**config.mk**
```make
export PLATFORM = asap7
export DESIGN_NAME = serial_universal_adder
export DESIGN_NICKNAME = d
export VERILOG_FILES = /design/src/rtl/serial_universal_adder_pkg.sv /design/src/rtl/serial_universal_adder_full_adder.sv /design/src/rtl/serial_universal_adder.sv
export SDC_FILE = /design/constraint.sdc
export NUM_CORES = 1
export LEC_CHECK = 0
export BUFFER_PORTS_ARGS = -buffer_cell BUFx3_ASAP7_75t_R
export CAP_MARGIN = 5
export CORE_MARGIN = 1.5
export CORE_UTILIZATION = 55
export CORNER = TC
export CTS_BUF_LIST = BUFx4_ASAP7_75t_R BUFx8_ASAP7_75t_R BUFx16f_ASAP7_75t_R
export CTS_CLUSTER_SIZE = 30
export DETAILED_ROUTE_END_ITERATION = 10
export PLACE_DENSITY_LB_ADDON = 0.05
export SLEW_MARGIN = 30
export SYNTH_ARGS = -nofsm -noshare
export SYNTH_HDL_FRONTEND = slang
export SYNTH_SLANG_ARGS = --single-unit
```
**constraint.sdc**
```tcl
# times in ps, capacitances in fF
create_clock -name clk -period 230 [get_ports clk]
set_input_delay 11.5 -clock clk [delete_from_list [all_inputs] [get_ports clk]]
set_output_delay 11.5 -clock clk [all_outputs]
set_load 2 [all_outputs]
```
**src/rtl/serial_universal_adder_pkg.sv**
```systemverilog
// Shared constants for the bit-serial universal adder.
// FSM encodings, default width and counter sizing helper.
package serial_adder_pkg;

    localparam int DEF_WIDTH = 4;

    localparam logic [1:0] IDLE  = 2'd0;
    localparam logic [1:0] SHIFT = 2'd1;
    localparam logic [1:0] DONE  = 2'd2;

    // Bits needed to count 0..w-1 (at least one).
    function automatic int clog2(input int w);
        int n;
        n = 1;
        while ((1 << n) < w) n++;
        return n;
    endfunction

endpackage

```
**src/rtl/serial_universal_adder_full_adder.sv**
```systemverilog
// One-bit full adder used as the per-bit serial datapath.
// Ports: a, b, cin -> s (sum), cout (majority carry).
module full_adder (
    input  logic a,
    input  logic b,
    input  logic cin,
    output logic s,
    output logic cout
);

    assign s    = a ^ b ^ cin;
    assign cout = (a & b) | (a & cin) | (b & cin);

endmodule

```
**src/rtl/serial_universal_adder.sv**
```systemverilog
// Bit-serial adder: {carry,S} = A + B + op, LSB first, WIDTH cycles.
// Ports: clk, rst, start, A, B, op in; S, carry, busy, done out.
module serial_universal_adder
    import serial_adder_pkg::*;
#(
    parameter int WIDTH = DEF_WIDTH
) (
    input  logic             clk,
    input  logic             rst,
    input  logic             start,
    input  logic [WIDTH-1:0] A,
    input  logic [WIDTH-1:0] B,
    input  logic             op,
    output logic [WIDTH-1:0] S,
    output logic             carry,
    output logic             busy,
    output logic             done
);

    localparam int CW = clog2(WIDTH);
    localparam logic [CW-1:0] LAST = CW'(WIDTH - 1);

    logic [1:0]       state_q;
    logic [CW-1:0]    cnt_q;
    logic [WIDTH-1:0] a_q;
    logic [WIDTH-1:0] b_q;
    logic [WIDTH-1:0] s_q;
    logic             c_q;
    logic             sum_bit;
    logic             cout_bit;

    full_adder u_fa (
        .a    (a_q[0]),
        .b    (b_q[0]),
        .cin  (c_q),
        .s    (sum_bit),
        .cout (cout_bit)
    );

    always_ff @(posedge clk or posedge rst) begin
        if (rst) begin
            state_q <= IDLE;
            cnt_q   <= '0;
            a_q     <= '0;
            b_q     <= '0;
            s_q     <= '0;
            c_q     <= 1'b0;
        end else begin
            unique case (1'b1)
                (state_q == IDLE): begin
                    if (start) begin
                        a_q     <= A;
                        b_q     <= B;
                        c_q     <= op;
                        cnt_q   <= '0;
                        s_q     <= '0;
                        state_q <= SHIFT;
                    end
                end
                (state_q == SHIFT): begin
                    // Sum bits enter at the MSB so S ends LSB-aligned.
                    s_q   <= {sum_bit, s_q[WIDTH-1:1]};
                    a_q   <= a_q >> 1;
                    b_q   <= b_q >> 1;
                    c_q   <= cout_bit;
                    cnt_q <= cnt_q + 1'b1;
                    if (cnt_q == LAST) state_q <= DONE;
                end
                (state_q == DONE): begin
                    state_q <= IDLE;
                end
                default: begin
                    state_q <= IDLE;
                end
            endcase
        end
    end

    assign S     = s_q;
    assign carry = c_q;
    assign busy  = (state_q == SHIFT);
    assign done  = (state_q == DONE);

endmodule

```
==> out/qor.yml <==
placement:
  place_hpwl_um: 179.6
  placed_cells: 151
  portBuffers: 18
  gp_routability_congestion: 0.5022
drt:
  wl_per_cell_um: 1.497
  drtIter0Drc: 47
  via_per_inst: 5.871
  drc: 0
  drtPass1Iterations: 2
  vias: 957
  ant_nets: 0
  drt_wl_total_um: 244
synth:
  async_flop_share_pct: 100.0
  synth_cells: 86
  synth-seq-cells: 17
  yosysWarnings: 1
  yosysSeqAreaShare_pct: 47.89
  yosysMostFrequentCell: "INVx1"
  synth_xor_area_share_pct: 0
  synth.area.top_cells: "DFFASRHQNx1, AO32x1, INVx1"
  synth_top_area_share_pct: 47.89
  yosysUniqueCellTypes: 25
  synth_ff_type: "DFFASRHQNx1"
  synth-simple-area-share_pct: 11.70
  synth_area_um2: 13.46
  synth_top_area_cell: "DFFASRHQNx1"
  synth-compound-area-share_pct: 23.94
  synth_comb_area_leader: "compound AO/OA/AOI/OAI gates"
  ys_top_cells_by_count: "INVx1, DFFASRHQNx1, AO32x1, AND3x1"
  synthAdderAreaFrac_pct: 1.517
  avgSynthCellArea_um2: 0.1565
cells_and_area:
  n_antenna_cell: 0
  final_cells: 163
  syn2layout_area_growth_pct: 26.98
  fill_cells: 118
  drive_above_1_share_pct: 32.56
  nets: 143
worst_setup_path:
  cp-end-kind: "primary output"
  crit_type: "flop to primary output"
  cp_max_fo: 18
  start_kind: "flop"
  required_ps: 219
  critical_path_arrival_ps: 210
run:
  maxCapViolCount: 0
cts:
  clk_latency_ps: 50
  root_buffer: "BUFx4"
  clk_pin_slew_ps: 20
  tritoncts: "built"
  cts_buffers: 3
  cts-htree-levels: 1
  cts.sinks: 17
  clockBufferDepth: 2
  cts_setup_buffers: 0
  hold_buffers: 8
  cts_resized: 0
global_route:
  grt_max_degree: 19
  m4_usage_pct: 1.760
  grt_overflow: 0
  grt_pass1_wl_um: 401
  grt_pass1_vias: 901
  grt.busiest_layer: "M2"
  grtUsagem3_pct: 9.717
  use_m2_pct: 11.33
  grt_use_total_pct: 5.107
sta:
  hold_viol: 0
  min_period_over_period_pct: 96.38
  fmax_ghz: 4.511
  worst_clock_skew_ps: 2.146
  report.final.slew_viol_count: 0
  setup_tns_ps: 0
  rsz0062_at_grt: "false"
  fin_crit_ps: 221.7
  worstMarginPinSlew_ps: 139.9
  max_slew_margin_pct: 56.29
  setup_viol: 0
outcome:
  status: "complete, no violations"
die:
  die_h_um: 7.946
  fp-row-count: 17
  start_util_pct: 59.66
  die_width_um: 7.946
  core-area_um2: 22.56
  pin_count: 19
  design.die.area_um2: 63.14
worst_hold_path:
  hold_class: "input port to flop"
power_and_ir_drop:
  p_per_area_nw_per_um2: 26310
  leakagePower_nw: 10.56
  irDropWorstVdd_v: 0.008862
-- layer usage --
metal  wire, um  part of all wire [%]  vias up
M7            0                     0        -
M6            0                     0        0
M5           13                   5.3        0
M4           26                    11       11
M3          113                    46       59
M2           90                    37      521
M1            -                     -      366
-- cells by family after synthesis --
| family | Yosys count |
|---|---|
| buffers and inverters | 28 |
| AOI/OAI and AO/OA | 23 |
| DFF | 17 |
| and+or+nand+nor | 16 |
| adders and majority gates | 1 |
| other | 1 |
-- through the flow --
step / hold slack [ps] / worst slack [ps] / area, um2 / total power, W / utilization (%)
after floorplan: 24.68 / 42.86 / 14.16 / 0.0003765 / -
after global placement: 45.75 / 41.37 / 16.10 / 0.0003865 / 71.36
after detailed placement: 46.53 / 34.66 / 16.10 / 0.0003929 / 71.36
after CTS: 5.715 / 9.049 / 17.09 / 0.0004514 / 75.76
after global routing: 5.809 / 2.085 / 17.09 / 0.0004667 / 75.76
final: 5.730 / 8.316 / 17.09 / 0.0004496 / 75.76
-- worst paths after layout --
check	from	to	slack, ps	cells past startpoint
worst min register to register	b_q[3]$_DFFE_PP0P_	b_q[2]$_DFFE_PP0P_	63	1
worst max register to register	state_q[1]$_DFFE_PP0P_	S[3]$_DFFE_PP0P_	36	3
worst min-delay path	A[2]	a_q[2]$_DFFE_PP0P_	6	4
max in group asynchronous	rst	a_q[3]$_DFFE_PP0P_	197	3
worst max-delay path	state_q[0]$_DFFE_PP0P_	busy	8	4
min in group asynchronous	rst	b_q[1]$_DFFE_PP0P_	7	3
-- registers in the layout (all words and copies together) (netlist names) --
signal   flops
S            4
a_q          4
b_q          4
cnt_q        2
state_q      2
carry        1
-- cell type report --
type,instances,area [um2],area share [%]
timing repair buffer,28,2.391,13.99
sequential,17,6.444,37.71
tap,34,0.9914,5.802
tie,17,0.7436,4.352
multi-input combinational,40,5.001,29.27
inverter,23,1.108,6.485
clock buffer,4,0.4082,2.389
-- report_power, final --
part / internal [W] / leakage, nW / switching [W]
registers: 0.000139 / 2.85 / 0.0000246
clock network: 0.0000312 / 0.477 / 0.0000263
logic: 0.000109 / 7.24 / 0.000119
-- worst max-delay path, stage by stage (launching register included) --
cell and delay, ps:
DFFASRHQNx1 62, BUFx6f 30, INVx6 14, AND2x4 27, BUFx3 22
-- layout by cell type, fill, tap and decap left out --
cell,count
AOI221x1,2
OR3x1,1
INVx6,1
AO221x1,1
BUFx3,19
AO22x1,4
NOR2x1,1
DFFASRHQNx1,17
AO221x2,1
INVx1,20
BUFx4,4
FAx1,1
AND2x2,2
AOI211x1,3
AO32x1,8
AND2x4,2
BUFx6f,1
AND3x1,6
OA211x2,1
INVx2,2
BUFx2,8
AO211x2,1
TIEHIx1,17
AND4x1,4
AO21x1,2
No activity file was read; power rests on OpenSTA's default activity.
